--- src/rtl/cpu_ctrl_pkg.sv ---
// Shared definitions for the CPU control sequencer: opcodes, FSM states,
// and the bit positions of the instruction fields.
package cpu_ctrl_pkg;

  localparam logic [1:0] OP_ADD = 2'b00;
  localparam logic [1:0] OP_LW  = 2'b01;
  localparam logic [1:0] OP_SW  = 2'b10;
  localparam logic [1:0] OP_J   = 2'b11;

  localparam int OP_HI  = 7;
  localparam int OP_LO  = 6;
  localparam int RS_HI  = 5;
  localparam int RS_LO  = 4;
  localparam int RT_HI  = 3;
  localparam int RT_LO  = 2;
  localparam int RD_HI  = 1;
  localparam int RD_LO  = 0;
  localparam int OFF_HI = 5;
  localparam int OFF_LO = 0;

  typedef enum logic [2:0] {
    S_IDLE   = 3'd0,
    S_DECODE = 3'd1,
    S_EXEC   = 3'd2,
    S_MEM    = 3'd3,
    S_WB     = 3'd4,
    S_PCUPD  = 3'd5
  } state_t;

  // Extract the opcode field from an instruction byte.
  function automatic logic [1:0] instr_op(input logic [7:0] instr);
    return instr[OP_HI:OP_LO];
  endfunction

endpackage

--- src/rtl/cpu_control_sequencer_mem_wait_timer.sv ---
// Counts cycles spent waiting on data memory; EXPIRED marks the LIMIT-th
// cycle of a wait (count starts at 0 on the first enabled cycle).
module mem_wait_timer #(
  parameter int LIMIT = 15
) (
  input  logic CLK,
  input  logic RST,
  input  logic CLR,
  input  logic EN,
  output logic EXPIRED
);

  logic [7:0] count_reg;

  // Saturating wait counter; cleared whenever the FSM is outside MEM.
  always_ff @(posedge CLK) begin
    if (RST || CLR) begin
      count_reg <= 8'd0;
    end else if (EN && !EXPIRED) begin
      count_reg <= count_reg + 8'd1;
    end
  end

  assign EXPIRED = (count_reg == 8'(LIMIT - 1));

endmodule

--- src/rtl/cpu_control_sequencer.sv ---
// Multicycle control FSM: accepts one instruction per handshake, sequences
// the register file and data memory, strobes PC updates, counts retirements.
module cpu_control_sequencer
  import cpu_ctrl_pkg::*;
#(
  parameter int MEM_TIMEOUT = 15,
  parameter int CNT_W       = 8
) (
  input  logic             CLK,
  input  logic             RST,
  input  logic             INSTR_VALID,
  input  logic [7:0]       INSTR,
  output logic             INSTR_READY,
  input  logic             MEM_ACK,
  output logic [1:0]       REG_SOURCE,
  output logic [1:0]       REG_TWO,
  output logic [1:0]       REG_DEST,
  output logic             REGDST,
  output logic             REGWRITE,
  output logic             MEMTOREG,
  output logic             MEM_READ,
  output logic             MEM_WRITE,
  output logic             PC_WRITE,
  output logic             PC_SRC,
  output logic [5:0]       JUMP_OFFSET,
  output logic             ERR,
  output logic [CNT_W-1:0] INSTR_COUNT
);

  state_t           state_reg, state_next;
  logic [7:0]       instr_reg;
  logic [CNT_W-1:0] count_reg;
  logic             err_reg;
  logic [1:0]       op;
  logic             mem_expired;
  logic             timeout_abort;

  assign op            = instr_op(instr_reg);
  assign timeout_abort = (state_reg == S_MEM) && !MEM_ACK && mem_expired;

  mem_wait_timer #(.LIMIT(MEM_TIMEOUT)) u_timer (
    .CLK     (CLK),
    .RST     (RST),
    .CLR     (state_reg != S_MEM),
    .EN      (state_reg == S_MEM),
    .EXPIRED (mem_expired)
  );

  // State, latched instruction, retire counter and timeout error pulse.
  always_ff @(posedge CLK) begin
    if (RST) begin
      state_reg <= S_IDLE;
      instr_reg <= 8'd0;
      count_reg <= '0;
      err_reg   <= 1'b0;
    end else begin
      state_reg <= state_next;
      if (state_reg == S_IDLE && INSTR_VALID) begin
        instr_reg <= INSTR;
      end
      if (state_reg == S_PCUPD) begin
        count_reg <= count_reg + CNT_W'(1);
      end
      err_reg <= timeout_abort;
    end
  end

  // Next-state and per-state control strobes.
  always_comb begin
    state_next  = state_reg;
    INSTR_READY = 1'b0;
    REGDST      = 1'b0;
    REGWRITE    = 1'b0;
    MEMTOREG    = 1'b0;
    MEM_READ    = 1'b0;
    MEM_WRITE   = 1'b0;
    PC_WRITE    = 1'b0;
    PC_SRC      = 1'b0;
    case (state_reg)
      S_IDLE: begin
        INSTR_READY = 1'b1;
        if (INSTR_VALID) state_next = S_DECODE;
      end
      S_DECODE: begin
        state_next = (op == OP_J) ? S_PCUPD : S_EXEC;
      end
      S_EXEC: begin
        state_next = (op == OP_ADD) ? S_WB : S_MEM;
      end
      S_MEM: begin
        MEM_READ  = (op == OP_LW);
        MEM_WRITE = (op == OP_SW);
        if (MEM_ACK) begin
          state_next = (op == OP_LW) ? S_WB : S_PCUPD;
        end else if (mem_expired) begin
          state_next = S_IDLE;
        end
      end
      S_WB: begin
        REGWRITE   = 1'b1;
        REGDST     = (op == OP_ADD);
        MEMTOREG   = (op == OP_LW);
        state_next = S_PCUPD;
      end
      S_PCUPD: begin
        PC_WRITE   = 1'b1;
        PC_SRC     = (op == OP_J);
        state_next = S_IDLE;
      end
      default: state_next = S_IDLE;
    endcase
  end

  // Addresses come straight from the latched instruction so they stay
  // stable from DECODE until the next accept.
  assign REG_SOURCE  = instr_reg[RS_HI:RS_LO];
  assign REG_TWO     = instr_reg[RT_HI:RT_LO];
  assign REG_DEST    = instr_reg[RD_HI:RD_LO];
  assign JUMP_OFFSET = instr_reg[OFF_HI:OFF_LO];
  assign ERR         = err_reg;
  assign INSTR_COUNT = count_reg;

endmodule
--- config.mk ---
export PLATFORM = ihp-sg13g2
export DESIGN_NAME = cpu_control_sequencer
export DESIGN_NICKNAME = d
export VERILOG_FILES = /design/src/rtl/cpu_ctrl_pkg.sv /design/src/rtl/cpu_control_sequencer_mem_wait_timer.sv /design/src/rtl/cpu_control_sequencer.sv
export SDC_FILE = /design/constraint.sdc
export NUM_CORES = 1
export LEC_CHECK = 0
export BUFFER_PORTS_ARGS = -buffer_cell sg13g2_buf_2
export CAP_MARGIN = 20
export CORE_MARGIN = 22
export CORE_UTILIZATION = 50
export CTS_CLUSTER_SIZE = 4
export DETAILED_ROUTE_END_ITERATION = 6
export PLACE_DENSITY = 0.76
export RECOVER_POWER = 25
export REMOVE_ABC_BUFFERS = 1
export SYNTH_ARGS = -nofsm -noshare
export SYNTH_HDL_FRONTEND = slang
export SYNTH_SLANG_ARGS = --single-unit
export TNS_END_PERCENT = 5
--- constraint.sdc ---
create_clock -name CLK -period 1.3 [get_ports CLK]
set_input_delay 0.195 -clock CLK [delete_from_list [all_inputs] [get_ports CLK]]
set_output_delay 0.195 -clock CLK [all_outputs]
set_load 0.03 [all_outputs]
==> metrics.txt, run 1 <==
status=finished, final reports clean; Final Skew=about 0.0023 ns; register bit total from synthesis=28; CP Max Fanout=8; Well Taps=0; antenna violations before repair=0; Post-Syn Instances=roughly 170; WL final=~4600 µm; die outline height=between 100 and 150 µm; DR vias/cell=4.96; Final Hold Fails=0; Top FF cell, synth=dfrbpq_1; Fmax=between 800 and 900 MHz; global-route wire length before repair=between 7000 and 8000 µm; clock root buffer=buf_4; hold buffer count at CTS=0; arrival time worst endpoint=1.02 ns; Seq/Total Area, Yosys=0.516; vias in the first global route=roughly 1100; Design Power=slightly below 2 mW; post-layout net count=240; TritonCTS Buffers=5; Final Util=0.604; vias=1121; pin count of the biggest net entering global routing=9; Metal3 routed WL=roughly 1800 µm; GR Overflow Total=0; CP Launch Type=flip-flop; Final ANT Viol Nets=0; Setup TNS=0 ns; DRC=0; Final Cycle Share=0.932; Metal4 wire len=about 24 µm; IO Port Bufs=40; Place WS=approximately 0.20 ns; Initial Util=0.511; biggest area consumer among synthesized cells=dfrbpq_1; H-tree level count=2; iteration-0 DRC count of the detailed router=between 50 and 60; Worst-path clk slew=~0.050 ns; register-to-register setup slack=0.21 ns; share of the synthesized area in the top cell type=0.516; Worst setup EP type=primary output; share of cells above drive strength 1=0.150; worst-skew pair later-pin latency=0.19 ns; Setup CP Type=reg -> out; max-cap viol count=0; number of max-fanout violations in the final report=0; dpl hpwl=between 3000 and 4000 µm; GR Util All Layers=0.0477; Final Max Slew Viols=0; peak supply drop=~9000 µV; area growth from synthesis to layout=18.4%; CP required=about 1.1 ns; Avg Inst Size Synth=16.1 µm²; Tmin final=between 1 and 1.5 ns; cell area power density=approximately 600 nW/µm²; Slew @ Worst Pin=0.207 ns; RSZ-0062 raised after global routing=no; synth top area cells=dfrbpq_1 52%, nand2_1 6.3%, nor2_1 5.5%; core region area=5210 µm²; DR WL/cell=20.4 µm; synthesized cell area=2660 µm²; CTS tree=done; type of the most critical hold path=in -> reg; leakage=roughly 140 nW; GPL Wtd Cong=~0.56; Clock Path Buffers=2; FP Rows=19; count leader, synth=dfrbpq_1; die span in x=between 100 and 150 µm; clk sinks=28; Slew headroom=0.917; # setup viols final=0; synth cell count leaders=28 x dfrbpq_1, 23 x nand2_1, 20 x nor2_1, 14 x buf_1, 10 x xnor2_1; postcts setup bufs=0; Metal2 wire length=around 2800 µm; Final WS setup=around 0.089 ns; Pre-antenna DRT Iters=3; Die ar.=between 10000 and 15000 µm²; CTS resizes=0; Yosys warning total=1; io pins=41; antenna cells=0; Synth cell types=29
## final cells by class
cell class	instances	area (µm²)
sequential	28	1370
inverter	8	43.5
clock buffer	5	72.6
tie	28	203
timing repair buffer	48	397
fill	287	2060
multi-input combinational	109	1060
## through the flow
| step | instance area, µm² | instances | hold WS (ns) |
|---|---|---|---|
| finish | 3150 | 226 | 0.130 |
| global route | 3150 | 226 | 0.121 |
| CTS | 3160 | 224 | 0.125 |
| detailed placement | 3080 | 219 | 0.305 |
| global placement | 3080 | 219 | 0.299 |
| floorplan | 2680 | 173 | 0.248 |
## final timing paths
check	start	endpoint	cells past startpoint
max	state_reg[0]$_SDFFE_PP0P_	MEMTOREG	4
min	MEM_ACK	ERR$_SDFF_PP0_	2
min reg2reg	instr_reg[2]$_SDFFE_PP0P_	instr_reg[2]$_SDFFE_PP0P_	2
max reg2reg	state_reg[1]$_SDFFE_PP0P_	u_timer.count_reg[0]$_SDFFE_PP0P_	5
## kinds of logic (layout without fill, tap and decap cells)
family | Yosys count | count (layout) | share of synthesized area
AOI/OAI and AO/OA | 15 | 15 | 0.0553
and+or+nand+nor | 79 | 79 | 0.261
DFF | 28 | 28 | 0.516
xor gates and xnor gates | 15 | 15 | 0.0819
other | 1 | 28 | 0.00273
buffers and inverters | 27 | 61 | 0.0833
## layer usage
metal / GRT usage / vias up / part of all wire
Metal1: - / 647 / -
Metal2: 0.131 / 467 / 0.61
Metal3: 0.0680 / 7 / 0.38
Metal4: 0 / 0 / 0.0052
Metal5: 0 / - / 0
## where the power goes
part | internal, mW | switching [mW] | total [mW]
Sequential | 1.24 | 0.0399 | 1.28
Combinational | 0.126 | 0.218 | 0.344
Clock | 0.142 | 0.171 | 0.314
## worst max-delay path, stage by stage, from the launching register on
cell      delay [ns]
dfrbpq_1        0.21
buf_1           0.15
nor3_1          0.21
and2_1          0.14
buf_2           0.12
## placed cells by master, fill, tap and decap left out
master / n
a21o_1: 1
a21oi_1: 9
a221oi_1: 1
a22oi_1: 1
and2_1: 3
and4_1: 2
buf_1: 21
buf_2: 27
buf_4: 5
dfrbpq_1: 28
inv_1: 8
nand2_1: 23
nand2b_1: 3
nand3_1: 4
nand3b_1: 5
nand4_1: 1
nor2_1: 20
nor2b_1: 4
nor3_1: 7
nor3_2: 1
nor4_1: 3
o21ai_1: 3
or2_1: 1
or3_1: 1
or4_2: 1
tiehi: 28
xnor2_1: 10
xor2_1: 5
(Power assumes the default switching activity.)
==> run 2: changes to the inputs <==
CORE_UTILIZATION = 48   (was 50)
CTS_CLUSTER_DIAMETER = 80   (was default)
SETUP_SLACK_MARGIN = 0.4   (was default)
clock period = 1 ns   (was 1.3 ns; I/O delays follow)
==> metrics.txt, run 2 (same netlist as run 1, synthesis figures left out) <==
Die ar.=between 10000 and 15000 µm²; failing checks=negative setup slack; delay-heaviest family, CP=buffers and inverters; WL final=between 5000 and 6000 µm; CTS tree=done; GR Overflow Total=0; Switching Power=between 0.6 and 0.7 mW; Sw Share=0.228; max-cap viol count=0; internal power component=~2.2 mW; DR WL/cell=~23 µm; core region area=approximately 5300 µm²; peak supply drop=between 10000 and 15000 µV; Place WS=roughly 0.0018 ns; TritonCTS Buffers=5; Slew @ Worst Pin=~0.24 ns; antenna cells=0; Final Hold Fails=0; dpl hpwl=between 3000 and 4000 µm; Final Util=0.727; Fill cells=roughly 230; number of max-fanout violations in the final report=0; CP required=0.85 ns; power share of the clock group=0.148; crit-path cells=buf_8, nand3b_1, buf_1, nor2b_1, buf_2; Setup CP Type=reg -> out; Tmin final=1.05 ns; Final Non-Filler Cells=approximately 240; Slew headroom=0.906; post-route cell area=slightly below 4000 µm²; Fmax=between 900 and 1000 MHz; antenna violations before repair=0; iteration-0 DRC count of the detailed router=64; worst-skew pair later-pin latency=about 0.2 ns; Post-Place Cells=226; vias in the first global route=1358; post-layout net count=258; Final ANT Viol Nets=0; delay of the slowest critical-path stage=~0.21 ns; Metal3 routed WL=roughly 2100 µm; buffers and inverters on the worst path=3; vias=roughly 1300; share of total power in sequential cells=0.594; crit path max-delay cell type=dfrbpq_2; # setup viols final=13; leakage=between 100 and 150 nW; Final Cycle Share=1.05; clk sinks=28; clock root buffer=buf_4; DRC=0; Post-DP Area=~3100 µm²; Final Skew=roughly 0.0055 ns; cell area power density=~730 nW/µm²; Pre-antenna DRT Iters=4; io pins=41; die span in x=118 µm; type of the most critical hold path=in -> reg; Initial Util=0.501; global-route wire length before repair=around 9000 µm; arrival time worst endpoint=roughly 0.9 ns; CP Launch Type=flip-flop; Metal4 wire len=85 µm; area growth from synthesis to layout=45.2%; H-tree level count=2; register-to-register setup slack=-0.04 ns; Worst setup EP type=primary output; die outline height=118 µm; Final WS setup=-0.0510 ns; Final Max Slew Viols=0; combinational power share=0.257; GR Util All Layers=0.0569; Fin Hold WS=around 0.11 ns; GPL Wtd Cong=0.571; status=finished with violations; CP Max Fanout=6; FP Rows=19; pin count of the biggest net entering global routing=9; Well Taps=0; DR vias/cell=about 5.2; Worst-path clk slew=~0.05 ns; IO Port Bufs=40; Metal2 wire length=between 3000 and 4000 µm; RSZ-0062 raised after global routing=yes; Clock Path Buffers=2; share of cells above drive strength 1=0.352; most frequent cells in the layout=28 x tiehi, 28 x buf_8, 21 x nand2_1
-- run 2: changes by cell type in the layout (fill, tap and decap cells not counted), moves of 5 or more --
cell      before  now
buf_2         27   17
nor2_1        20   15
nor2_2         0    5
dfrbpq_1      28   16
dfrbpq_2       0   12
buf_8          0   28
-- run 2: timing repair --
action | 4_1_cts | 5_1_grt
setup endpoints to repair | 57 | 57
hold buffers | 0 | 0
pin swaps | 14 | 11
endpoints found under the hold margin | 0 | 0
gates resized for setup | 81 | 16
setup buffers | 12 | 1
-- run 2: power groups by stage --
stage	combinational, mW	sequential (mW)	clock (mW)
floorplan	0.224	1.76	0
global placement	0.490	1.67	0
detailed placement	0.492	1.68	0
CTS	0.705	1.68	0.427
global route	0.778	1.69	0.476
finish	0.729	1.68	0.421
-- run 2: path summary, 6_finish.rpt --
path | from | end | cells past startpoint
worst min-delay path | MEM_ACK | ERR$_SDFF_PP0_ | 2
worst max-delay path | state_reg[0]$_SDFFE_PP0P_ | MEM_READ | 5
worst min register to register | instr_reg[1]$_SDFFE_PP0P_ | instr_reg[1]$_SDFFE_PP0P_ | 2
worst max register to register | state_reg[0]$_SDFFE_PP0P_ | u_timer.count_reg[3]$_SDFFE_PP0P_ | 7
-- run 2: layer usage --
layer | track usage | share of wire
Metal2 | 0.156 | 0.60
Metal3 | 0.0810 | 0.38
Metal4 | 0 | 0.015
Metal5 | 0 | 0
-- run 2: metrics by stage --
stage	power (mW)	setup TNS, ns
6_report	2.83	-0.293
5_1_grt	2.94	-1.83
4_1_cts	2.82	-0.0762
3_5_place_dp	2.17	0
3_3_place_gp	2.16	0
2_1_floorplan	1.98	-0.242
-- run 2: final cells by class --
cell class	count	area [µm²]	share of cell area
Multi-Input combinational cell	109	1150	0.298
Clock buffer	5	72.6	0.0188
Timing Repair Buffer	66	996	0.258
Tie cell	28	203	0.0527
Inverter	8	45.4	0.0118
Sequential cell	28	1390	0.361
==> run 3: changes to the inputs <==
CORE_MARGIN = 25   (was 22)
REMOVE_ABC_BUFFERS = default   (was 1)
==> metrics.txt, run 3 (same netlist as run 1, synthesis figures left out) <==
most frequent cells in the layout=28 x tiehi, 23 x dfrbpq_1, 21 x buf_1; commonest non-fill, non-tap cell in the layout=tiehi; origin of the critical flop-to-flop path=state_reg[1]$_SDFFE_PP0P_; worst r2r dst=INSTR_COUNT[7]$_SDFFE_PP0P_; internal power component=between 2 and 2.5 mW; GR Overflow Total=0; post-layout net count=~260; worst-skew pair later-pin latency=roughly 0.19 ns; DRC=0; IO Port Bufs=40; vias in the first global route=about 1300; TritonCTS Buffers=5; Clock Path Buffers=2; Final Skew=between 0.0015 and 0.002 ns; hold_sp=MEM_ACK; share of cells above drive strength 1=0.322; GPL Wtd Cong=approximately 0.50; power share of the clock group=0.148; path depth of the worst reg2reg path=5; CP Max Fanout=5; antenna cells=0; Slew @ Worst Pin=around 0.23 ns; Pre-antenna DRT Iters=4; Post-DP Area=about 3100 µm²; Die ar.=~15000 µm²; arrival time worst endpoint=around 0.84 ns; RSZ-0062 raised after global routing=yes; Final Hold Fails=0; number of max-fanout violations in the final report=0; Final Max Slew Viols=0; Fmax=approximately 1000 MHz; share of total power in sequential cells=0.615; pin count of the biggest net entering global routing=9; Worst-path clk slew=about 0.050 ns; die outline height=approximately 120 µm; post-route cell area=about 3700 µm²; vias=between 1000 and 1500; FP Rows=19; # setup viols final=0; area growth from synthesis to layout=37.3%; Initial Util=0.501; iteration-0 DRC count of the detailed router=46; CTS tree=done; cell area power density=745 nW/µm²; CP Launch Type=flip-flop; Switching Power=about 0.62 mW; DR vias/cell=~5.2; GR Util All Layers=0.0431; Final Cycle Share=0.986; CP required=roughly 0.85 ns; Well Taps=0; type of the most critical hold path=in -> reg; io pins=just over 40; Sw Share=0.228; Setup CP Type=reg -> out; clock root buffer=buf_4; DR WL/cell=about 22 µm; core region area=about 5300 µm²; WL final=approximately 5200 µm; Slew headroom=0.908; register-to-register setup slack=about 0.03 ns; die span in x=124 µm; dpl hpwl=3700 µm; global-route wire length before repair=between 7000 and 8000 µm; antenna violations before repair=0; combinational power share=0.237; leakage=roughly 130 nW; Final Util=0.688; max-cap viol count=0; Design Power=roughly 2.7 mW; Setup TNS=0 ns; WHS Endpoint=ERR$_SDFF_PP0_; H-tree level count=2; Fin Hold WS=around 0.095 ns; Final ANT Viol Nets=0; Worst setup EP type=primary output; peak supply drop=approximately 7300 µV; clk sinks=28; hold depth=2; Tmin final=around 0.99 ns; status=finished, final reports clean
run 3: metal layers:
layer	routed length, µm	vias up	GRT usage
Metal4	110	0	0
Metal2	3210	572	0.119
Metal3	1900	15	0.0602
Metal1	-	673	-
Metal5	0	-	0
run 3: worst max-delay path, stage by stage (launching register included):
cell and delay [ns]:
dfrbpq_2 0.21, nand3b_1 0.13, buf_2 0.11, nor3_2 0.07, buf_4 0.13
run 3: metrics by stage:
step,worst slack [ns],std cells
after floorplan,0.0624,192
after global placement,0.0623,223
after detailed placement,0.0303,223
after CTS,0.0220,240
after global routing,-0.0546,242
final,0.0144,242
run 3: timing repair:
item | in CTS | in global routing
setup endpoints to repair | 57 | 57
setup buffers | 12 | 2
pin swaps | 3 | 14
hold buffers | 0 | 0
cloned | 0 | 0
gates resized for setup | 10 | 73
run 3: power groups by stage:
stage / clock [mW] / combinational, mW / sequential, mW
CTS: 0.420 / 0.530 / 1.66
detailed placement: 0 / 0.494 / 1.68
floorplan: 0 / 0.394 / 1.67
global route: 0.457 / 0.698 / 1.68
finish: 0.402 / 0.645 / 1.67
global placement: 0 / 0.492 / 1.68
run 3: layout make-up:
class | instances | area [µm²]
fillers | 249 | 1660
flip-flops and latches | 28 | 1380
multi-input cells | 109 | 1160
repair buffers | 64 | 791
tie cells | 28 | 203
clock buffers | 5 | 72.6
inverters | 8 | 43.5
run 3: how the worst max path moves through the flow:
stage,from,end,slack (ns),cells past startpoint
2_1_floorplan,state_reg[1]$_SDFFE_PP0P_,instr_reg[6]$_SDFFE_PP0P_,0.06,6
3_3_place_gp,state_reg[0]$_SDFFE_PP0P_,INSTR_COUNT[5]$_SDFFE_PP0P_,0.06,5
3_5_place_dp,state_reg[2]$_SDFFE_PP0P_,INSTR_COUNT[4]$_SDFFE_PP0P_,0.03,5
4_1_cts,state_reg[2]$_SDFFE_PP0P_,MEM_READ,0.02,4
5_1_grt,state_reg[1]$_SDFFE_PP0P_,PC_SRC,-0.05,4
6_report,state_reg[2]$_SDFFE_PP0P_,MEM_WRITE,0.01,4
